## config.mk

```make
export PLATFORM = ihp-sg13g2
export DESIGN_NAME = vga_sync_counter
export DESIGN_NICKNAME = d
export VERILOG_FILES = /design/src/rtl/vga_timing_pkg.sv /design/src/rtl/vga_window_cmp.sv /design/src/rtl/vga_sync_counter.sv
export SDC_FILE = /design/constraint.sdc
export NUM_CORES = 1
export LEC_CHECK = 0
export BUFFER_PORTS_ARGS = -buffer_cell sg13g2_buf_4
export CAP_MARGIN = 10
export CORE_AREA = 25 25 88 91
export DETAILED_ROUTE_END_ITERATION = 7
export DIE_AREA = 0 0 113 116
export PLACE_DENSITY = 0.53
export REMOVE_ABC_BUFFERS = 1
export SLEW_MARGIN = 20
export SYNTH_ARGS = -nofsm -noshare
export SYNTH_HDL_FRONTEND = slang
export SYNTH_SLANG_ARGS = --single-unit
```

## constraint.sdc

```tcl
create_clock -name Clock -period 2.4 [get_ports Clock]
set_input_delay 0.12 -clock Clock [delete_from_list [all_inputs] [get_ports Clock]]
set_output_delay 0.12 -clock Clock [all_outputs]
set_load 0.02 [all_outputs]
```

## src/rtl/vga_timing_pkg.sv

```systemverilog
// Shared 640x480@60 timing constants and elaboration helpers for the VGA timing counters.
// Each axis lists total / active / sync start / sync end, plus the asserted sync level.
package vga_timing_pkg;

    localparam int   DEFAULT_WIDTH  = 10;

    localparam int   H_TOTAL        = 800;
    localparam int   H_ACTIVE       = 640;
    localparam int   H_SYNC_START   = 656;
    localparam int   H_SYNC_END     = 752;
    localparam logic H_SYNC_POL     = 1'b0;

    localparam int   V_TOTAL        = 525;
    localparam int   V_ACTIVE       = 480;
    localparam int   V_SYNC_START   = 490;
    localparam int   V_SYNC_END     = 492;
    localparam logic V_SYNC_POL     = 1'b0;

    // True when every value 0 .. modulus-1 is representable in 'width' bits.
    function automatic bit fits_in_width(input int width, input int modulus);
        return longint'(modulus) <= (longint'(1) << width);
    endfunction

endpackage

```

## src/rtl/vga_window_cmp.sv

```systemverilog
// Half-open window compare: o_in = (LO <= i_x < HI). Bounds may reach 2^WIDTH,
// so the compare is carried out one bit wider than the input.
module vga_window_cmp #(
    parameter int WIDTH = 10,
    parameter int LO    = 0,
    parameter int HI    = 1
) (
    input  logic [WIDTH-1:0] i_x,
    output logic             o_in
);

    localparam logic [WIDTH:0] L_HI = (WIDTH+1)'(HI);

    logic [WIDTH:0] w_x;
    logic           w_below_hi;

    assign w_x        = {1'b0, i_x};
    assign w_below_hi = (w_x < L_HI);

    // A zero lower bound is always met, so it gets no comparator at all.
    generate
        if (LO == 0) begin : g_from_zero
            assign o_in = w_below_hi;
        end else begin : g_window
            localparam logic [WIDTH:0] L_LO = (WIDTH+1)'(LO);
            assign o_in = (w_x >= L_LO) && w_below_hi;
        end
    endgenerate

endmodule

```

## src/rtl/vga_sync_counter.sv

```systemverilog
// Modulo-MODULUS position counter with saturating load, cascade carry (Tc) and
// registered Active/Sync outputs that always describe the current Q.
module vga_sync_counter
    import vga_timing_pkg::*;
#(
    parameter int   WIDTH      = DEFAULT_WIDTH,
    parameter int   MODULUS    = H_TOTAL,
    parameter int   ACTIVE     = H_ACTIVE,
    parameter int   SYNC_START = H_SYNC_START,
    parameter int   SYNC_END   = H_SYNC_END,
    parameter logic SYNC_POL   = H_SYNC_POL
) (
    input  logic             Clock,
    input  logic             Clear,
    input  logic             Count,
    input  logic             Load,
    input  logic [WIDTH-1:0] D,
    output logic [WIDTH-1:0] Q,
    output logic             Tc,
    output logic             Active,
    output logic             Sync
);

    generate
        if (MODULUS < 2) begin : g_err_mod_small
            $error("vga_sync_counter: MODULUS must be at least 2");
        end
        if (!fits_in_width(WIDTH, MODULUS)) begin : g_err_mod_wide
            $error("vga_sync_counter: MODULUS exceeds 2^WIDTH");
        end
        if (ACTIVE < 0 || ACTIVE > MODULUS) begin : g_err_active
            $error("vga_sync_counter: ACTIVE must lie in [0, MODULUS]");
        end
        if (SYNC_START >= SYNC_END || SYNC_END > MODULUS) begin : g_err_sync
            $error("vga_sync_counter: need SYNC_START < SYNC_END <= MODULUS");
        end
    endgenerate

    localparam logic [WIDTH:0]   L_MOD_EXT = (WIDTH+1)'(MODULUS);
    localparam logic [WIDTH-1:0] L_Q_MAX   = WIDTH'(MODULUS - 1);

    logic [WIDTH-1:0] r_q;
    logic             r_active;
    logic             r_sync;

    logic             w_at_max;
    logic             w_d_in_range;
    logic [WIDTH-1:0] w_d_sat;
    logic [WIDTH-1:0] w_q_next;
    logic             w_in_active;
    logic             w_in_sync;

    assign w_at_max     = (r_q == L_Q_MAX);
    // D is widened so the range test stays correct when MODULUS == 2^WIDTH.
    assign w_d_in_range = ({1'b0, D} < L_MOD_EXT);
    assign w_d_sat      = w_d_in_range ? D : L_Q_MAX;

    always_comb begin
        w_q_next = r_q;
        if (Load) begin
            w_q_next = w_d_sat;
        end else if (Count) begin
            w_q_next = w_at_max ? '0 : r_q + 1'b1;
        end
    end

    // Carry is asserted only in the cycle whose edge wraps this counter to 0.
    assign Tc = Count & ~Load & w_at_max;

    vga_window_cmp #(
        .WIDTH (WIDTH),
        .LO    (0),
        .HI    (ACTIVE)
    ) u_active_win (
        .i_x   (w_q_next),
        .o_in  (w_in_active)
    );

    vga_window_cmp #(
        .WIDTH (WIDTH),
        .LO    (SYNC_START),
        .HI    (SYNC_END)
    ) u_sync_win (
        .i_x   (w_q_next),
        .o_in  (w_in_sync)
    );

    // Windows are evaluated on the next count so the flops line up with Q.
    always_ff @(posedge Clock or negedge Clear) begin
        if (!Clear) begin
            r_q      <= '0;
            r_active <= 1'b1;
            r_sync   <= ~SYNC_POL;
        end else begin
            r_q      <= w_q_next;
            r_active <= w_in_active;
            r_sync   <= w_in_sync ? SYNC_POL : ~SYNC_POL;
        end
    end

    assign Q      = r_q;
    assign Active = r_active;
    assign Sync   = r_sync;

endmodule

```

* Yosys cells after proc, flatten, opt, wreduce, memory -nomap -nowiden
Index checks and enable logic that the tools add are counted.
W data, S select, Z words.
** Operators by class
- $add $sub $neg :: 1
- Order comparisons :: 4
- Equal/unequal tests :: 1
- Mux-type cells :: 5
- Bitwise operators :: 3
- Reductions and logical operators :: 1
** Operator list (count)
- $mux W10 :: 4
- $lt A10 B10 Y1 const B :: 3
- $add A10 B1 Y10 const B :: 1
- $eq A10 B10 Y1 const B :: 1
- $ge A10 B10 Y1 const B :: 1
- $and A1 B1 Y1 :: 2
- $logic_and A1 B1 Y1 :: 1
- $mux W1 :: 1
- $not A1 Y1 :: 1
** Storage, ports and cells
- Bits in registers :: 12
- Input port bits :: 14
- Output and inout port bits :: 13
- Word-level logic and storage cells :: 18

* Depth between registers and ports, before layout
Gate-level depths: netlist (run 1).
- Word-level depth :: 7
- Mapped depth :: 6
- Depth with buffers taken out :: 6

* Hierarchy
From an unflattened synthesis (run 1), not the netlist that was laid out.
** Second synthesis, totals
- Cell total of the unflattened synthesis :: 79
- Area, all modules :: 1264.6 sq um
** By module, submodules not included
- vga_sync_counter :: times used 1, cells an instance 74, area an instance 1204.8 sq um, seq. area each 587.9 sq um
- vga_window_cmp at u_sync_win :: times used 1, cells an instance 4, area an instance 50.8 sq um, seq. area each 0.0 sq um
- vga_window_cmp at u_active_win :: times used 1, cells an instance 1, area an instance 9.1 sq um, seq. area each 0.0 sq um

* Worst setup path before layout (run 1)
OpenSTA, ideal clock, no wires.
- Path type :: flip-flop to flip-flop
- Start point :: reg r_q[0], in the netlist Q[0]
- End point :: reg r_sync, in the netlist Sync
- Setup time :: 135 ps
- Arrival :: 1089 ps
- Required time :: 2265 ps
- Path slack :: 1177 ps
- Cell stages (with the launch flop) :: 7
- Path buffers :: 0
- Period minus slack after synthesis :: 1223 ps
- Cells stage by stage :: dfrbpq_1 nand4_1 nor2_2 mux2_1 a21o_2 and3_1 nor4_2
** On the way
- Longest elaborated chain between the ends :: 7
- Elaborated cells on any way between the ends :: 9
- Those cells by class :: add/sub (1); order compare (2); eq/ne (1); mux (4); reduce/logical (1)
** Ends and longest elaborated chain
- start: declaration :: line vga_sync_counter.sv:42 : logic [WIDTH-1:0] r_q;
- start signal: assignment :: line vga_sync_counter.sv:95 : r_q <= w_q_next;
- $add A10 B1 Y10 / $eq A10 B10 Y1 (equally long branches) :: line vga_sync_counter.sv:63, vga_sync_counter.sv:53
- $mux W10 (*) :: line vga_sync_counter.sv:63 : w_q_next = w_at_max ? '0 : r_q + 1'b1;
- $mux W10 (*) :: line vga_sync_counter.sv:62 : end else if (Count) begin
- $mux W10 (*) :: line vga_sync_counter.sv:60 : if (Load) begin
- net u_active_win.i_x[5] :: line vga_window_cmp.sv:8 : input logic [WIDTH-1:0] i_x,
- $ge A10 B10 Y1 / $lt A10 B10 Y1 (equally long branches) :: line vga_window_cmp.sv:26, vga_window_cmp.sv:18
- $logic_and A1 B1 Y1 (*) :: line vga_window_cmp.sv:26 : assign o_in = (w_x >= L_LO) && w_below_hi;
- $mux W1 (*) :: line vga_sync_counter.sv:97 : r_sync <= w_in_sync ? SYNC_POL : ~SYNC_POL;
- end signal: assignment :: line vga_sync_counter.sv:93 : r_sync <= ~SYNC_POL;
- end signal: assignment :: line vga_sync_counter.sv:97
- end: declaration :: line vga_sync_counter.sv:44 : logic r_sync;
Mark *: on every way through the listed nets, which the timed path passes. The rest lies on a longest branch.

* Worst setup path after layout (run 1)
- Start point :: reg r_q[2], in the netlist Q[2]
- End point :: reg r_sync, in the netlist Sync
The elaborated chain is that of the path after synthesis.

==> impl_metrics.ini, run 1 <==
[logic_synthesis]
synth_top_area_cell = dfrbpq_1
yosys-top-cells-area = dfrbpq_1, a21oi_1, xnor2_1, and3_1, nor2_1
seq_area_frac_synth = 0.4730
ys_ff_latch = 12
syn_avg_cell_area_um2 = 16.80
syn_area_um2 = 1243
synth_top_area_frac = 0.4730
synth_ff_type = dfrbpq_1
synth.most_common_cell = dfrbpq_1
synth_warnings = 1
synthCells = 74
synthTopCellsByCount = dfrbpq_1, a21oi_1, inv_1, nor2_1, xnor2_1
ys_types = 26

[sta]
setup_viol = 0
fmaxAchievable_ghz = 0.7906
fanout_violations = 0
whs_ns = 0.1357
worst_pin_slew_ns = 0.2566
min_period_ns = 1.265
fin_crit_sh = 0.5270
fin_ws_ns = 1.135
fin_tns_setup_ns = 0
rsz0062_at_grt = no
drv_slew = 0
slew_headroom = 0.8976
hold_viol_final = 0
fin_skew_ns = 0.003215

[final_layout]
syn_to_final_growth_pct = 33.72
fin_nets = 121
drive_gt1_frac = 0.3619
n_antenna_cell = 0
fillers = 266

[route]
finalWirelength_mm = 2.677
drt_first_pass_iters = 3
drt-initial-drc-count = 28
routedWlPerCell_um = 25.50
via_per_inst = 5.581
ant_nets = 0
drcViolationCount = 0
routed-via-count = 586

[setup_path]
worst-path-max-fanout = 4
crit_path_end_kind = flop
worstPathArrival_ns = 1.30
crit_slowest_cell = dfrbpq_1
cp-start-kind = flop
worstSetupPathType = reg -> reg
worstPathCellList = nand4_1, nor2_2, mux2_1, a21o_2, and3_1, nor4_2
max_stage_delay_ns = 0.23
required_ns = 2.43

[clock_tree]
cts_tree = built
clkSinkCount = 12
htreeDepth = 1
ctsRootBufferMaster = buf_2
cts_buffers = 3
cts_resized = 0
clk_pin_slew_ns = 0.07
clk_latency_ns = 0.16
postCtsHoldBufs = 0
ctsLongestPathBuffers = 2
post_cts.repair.setup_buffers = 0

[status]
status = finished clean

[grt]
grt_pass1_wl_mm = 4.291
grt_overflow_total = 0
antenna_found_initial = 0
grt_pass1_vias = 655
grt_max_degree = 9
grt_usage = 0.02990

[floorplan]
io_pins = 27
fp.dieArea_um2 = 13110
die_w_um = 113
fp.dieH_um = 116
row_count = 17
coreArea_um2 = 4010
start_util = 0.3100
tapCellCount = 0

[power_and_ir_drop]
ir_worst_vdd_v = 0.001077
leakagePower_uw = 0.1530
powerDensity_nw_per_um2 = 288.5

[placement]
place_congestion = 0.4812
dp_hpwl_mm = 2.334
pre_cts_slack_ns = 1.156
numPortBuffers = 26

[job]
drv_cap = 0

[min_path]
hp-class = in -> reg
-- registers in the layout (all words and copies together), names as in the netlist --
name and flops:
Active 1, Sync 1, Q 10
-- layer usage --
layer,up-vias,GRT usage,wire (um),part of all wire
Metal5,-,0,0,0
Metal3,4,0.04395,1075,0.40
Metal2,251,0.07911,1591,0.59
Metal4,0,0,10,0.0037
Metal1,331,-,-,-
-- where the power goes --
group | internal (uW) | total [uW] | switching, uW
sequential | 291 | 307 | 15.9
clock | 25.0 | 63.0 | 37.8
combinational | 56.2 | 109 | 52.8
-- kinds of logic after synthesis --
family / after synthesis / synth area share
multiplexers: 1 / 0.01460
AO/OA/AOI/OAI: 18 / 0.1503
buffers and inverters: 7 / 0.03212
flip-flops: 12 / 0.4730
XOR/XNOR: 7 / 0.08175
AND/OR/NAND/NOR: 29 / 0.2482
-- cell type report --
class	instances	area, um^2	area share
multi-input cells	55	615.1	0.3701
flip-flops and latches	12	587.9	0.3537
repair buffers	28	391.9	0.2358
inverters	7	39.92	0.02402
clock buffers	3	27.22	0.01638
-- final timing paths --
path | cells past startpoint | to | from | slack (ns)
min | 3 | Q[2]$_DFF_PN0_ | D[2] | 0.14
max | 6 | Sync$_DFF_PN1_ | Q[2]$_DFF_PN0_ | 1.14
max reg2reg | 6 | Sync$_DFF_PN1_ | Q[2]$_DFF_PN0_ | 1.14
min reg2reg | 2 | Q[3]$_DFF_PN0_ | Q[3]$_DFF_PN0_ | 0.40
max in group asynchronous | 2 | Q[0]$_DFF_PN0_ | Clear | 1.97
min in group asynchronous | 1 | Q[8]$_DFF_PN0_ | Clear | 0.15
-- critical path, delay by kind of cell, from the launching register on --
kind             cells  cell delay [ns]
flip-flops           1             0.23
AND/OR/NAND/NOR      4             0.57
multiplexers         1             0.18
AO/OA/AOI/OAI        1             0.15
-- through the flow --
| step | instances | power [uW] | cell area (um^2) | util |
|---|---|---|---|---|
| floorplan | 74 | 365.2 | 1243 | - |
| global placement | 102 | 424.0 | 1635 | 0.4077 |
| detailed placement | 102 | 423.2 | 1635 | 0.4077 |
| CTS | 105 | 483.7 | 1662 | 0.4145 |
| global route | 105 | 503.0 | 1662 | 0.4145 |
| finish | 105 | 479.5 | 1662 | 0.4145 |
-- cell usage in the layout (no fill, tap or decap), drive strengths merged --
cell type,n
nor3,3
buf,31
xnor2,5
a21o,4
o21ai,2
nand3,2
a22oi,1
xor2,2
nor2,7
and2,1
inv,7
a21oi,11
mux2,1
and3,4
nor2b,3
and4,2
dfrbpq,12
nand4,2
nand2,4
nor4,1
Power figures use the tool's default switching activity.
==> run 2, diff against run 1 <==
--- a/config.mk
+++ b/config.mk
@@ -10,7 +10,7 @@
 export CORE_AREA = 25 25 88 91
 export DETAILED_ROUTE_END_ITERATION = 7
 export DIE_AREA = 0 0 113 116
-export PLACE_DENSITY = 0.53
+export PLACE_DENSITY = 0.55
 export REMOVE_ABC_BUFFERS = 1
 export SLEW_MARGIN = 20
 export SYNTH_ARGS = -nofsm -noshare
==> constraint.sdc (replaced) <==
create_clock -name Clock -period 1.06 [get_ports Clock]
set_input_delay 0.053 -clock Clock [delete_from_list [all_inputs] [get_ports Clock]]
set_output_delay 0.053 -clock Clock [all_outputs]
set_load 0.02 [all_outputs]
==> impl_metrics.ini, run 2 (synthesis results as in run 1) <==
[status]
status = complete, but fails checks
violations = negative setup slack

[min_path]
min-delay-start = D[0]
hp-class = in -> reg
hold_path_depth = 3
whs_endpoint = Q[0]$_DFF_PN0_

[sta]
rsz0062_at_grt = yes
fin_ws_ns = -0.1264
hold_viol_final = 0
worst_pin_slew_ns = 0.1922
slew_headroom = 0.9234
min_period_ns = 1.186
fin_crit_sh = 1.119
whs_ns = 0.06258
drv_slew = 0
fanout_violations = 0
setup_viol = 3
fin_tns_setup_ns = -0.2624
fmaxAchievable_ghz = 0.8429
fin_skew_ns = 0.004166

[grt]
grtUsagemetal3 = 0.04759
antenna_found_initial = 0
grt_pass1_wl_mm = 4.802
grt_usage = 0.03358
grt_pass1_vias = 744
grt_most_used_layer = Metal2
grt_max_degree = 8
grt_overflow_total = 0
grt_use_metal4 = 0
grt_use_metal2 = 0.09107

[floorplan]
io_pins = 27
die_w_um = 113
start_util = 0.3100
row_count = 17
fp.dieArea_um2 = 13110
coreArea_um2 = 4010
tapCellCount = 0
fp.dieH_um = 116

[setup_path]
rrSetupSlack_ns = -0.13
r2r-start = Q[2]$_DFF_PN0_
max_stage_delay_ns = 0.22
crit_slowest_cell = and4_2
cp_top_family = simple AND/OR/NAND/NOR gates
worstPathArrival_ns = 1.22
cp-start-kind = flop
worstSetupPathType = reg -> reg
worst-path-max-fanout = 5
rr_endpoint = Sync$_DFF_PN1_
worst-path-buf-inv = 1
worstPathCellList = buf_2, and4_2, nand3_1, xnor2_1, a22oi_1, nand2_2, nor4_2
crit_path_end_kind = flop
required_ns = 1.10
r2r.worst_path.cells = 7

[clock_tree]
ctsRootBufferMaster = buf_2
htreeDepth = 1
cts_tree = built
clkSinkCount = 12
cts_buffers = 3
ctsLongestPathBuffers = 2
clk_latency_ns = 0.17
clk_pin_slew_ns = 0.07

[power_and_ir_drop]
powerDensity_nw_per_um2 = 607.7
leakagePower_uw = 0.1428
ir_worst_vdd_v = 0.003943

[route]
drt_first_pass_iters = 4
wl_metal2_mm = 1.816
drt-initial-drc-count = 19
drcViolationCount = 0
routed-via-count = 707
via_per_inst = 5.316
routedWlPerCell_um = 23.09
finalWirelength_mm = 3.071
route.metal4.wl_um = 45
metal3_length_mm = 1.210
ant_nets = 0

[final_layout]
largest_reg_flops = 10
syn_to_final_growth_pct = 53.14
layout_common_cells = buf_4, buf_1, buf_2
fin_cells = 133
fin_nets = 149
layout_commonest_cell = buf_4
n_antenna_cell = 0
utilization = 0.4747
drive_gt1_frac = 0.3835
fillers = 250

[placement]
pre_cts_slack_ns = -0.1326
dp.cells = 123
dp_hpwl_mm = 2.513
numPortBuffers = 26
place_congestion = 0.4778

[job]
drv_cap = 0
run 2: layout make-up:
type | count | area, um^2 | area share
inverters | 7 | 41.73 | 0.02193
multi-input cells | 55 | 624.2 | 0.3279
clock buffers | 3 | 27.22 | 0.01430
repair buffers | 56 | 620.5 | 0.3260
flip-flops and latches | 12 | 589.7 | 0.3098
run 2: how the worst max path moves through the flow:
stage,start,to,slack [ns],cells after the start
2_1_floorplan,Q[0]$_DFF_PN0_,Sync$_DFF_PN1_,-0.16,6
3_3_place_gp,Q[1]$_DFF_PN0_,Sync$_DFF_PN1_,-0.14,7
5_1_grt,Q[0]$_DFF_PN0_,Sync$_DFF_PN1_,-0.20,8
3_5_place_dp,Q[2]$_DFF_PN0_,Sync$_DFF_PN1_,-0.13,7
4_1_cts,Q[0]$_DFF_PN0_,Sync$_DFF_PN1_,-0.11,7
6_report,Q[2]$_DFF_PN0_,Sync$_DFF_PN1_,-0.13,7
run 2: timing repair:
| item | CTS | global route |
|---|---|---|
| setup buffers | 6 | 1 |
| resized for setup | 6 | 4 |
| pin swaps | 8 | 10 |
| hold endpoints to repair | 0 | 0 |
| hold buffers | 0 | 0 |
| gates cloned | 0 | 0 |
| setup endpoints to repair | 4 | 7 |
run 2: per-layer routing:
metal / part of all wire / up-vias
Metal3: 0.39 / 7
Metal4: 0.015 / 0
Metal1: - / 387
Metal2: 0.59 / 313
Metal5: 0 / -
run 2: metrics by stage:
step / power [uW] / area (um^2)
6_report: 1157 / 1903
5_1_grt: 1208 / 1903
4_1_cts: 1159 / 1885
3_5_place_dp: 998.6 / 1794
3_3_place_gp: 1000 / 1794
2_1_floorplan: 826.8 / 1243
run 2: worst reg2reg max path: stages (launching register included):
cell      delay [ns]
dfrbpq_1        0.20
buf_2           0.08
and4_2          0.22
nand3_1         0.10
xnor2_1         0.12
a22oi_1         0.14
nand2_2         0.08
nor4_2          0.13
run 2: power by group:
part	switching (uW)	internal (uW)
sequential	17.4	660
clock	90.4	56.8
combinational	161	171
total	268	888
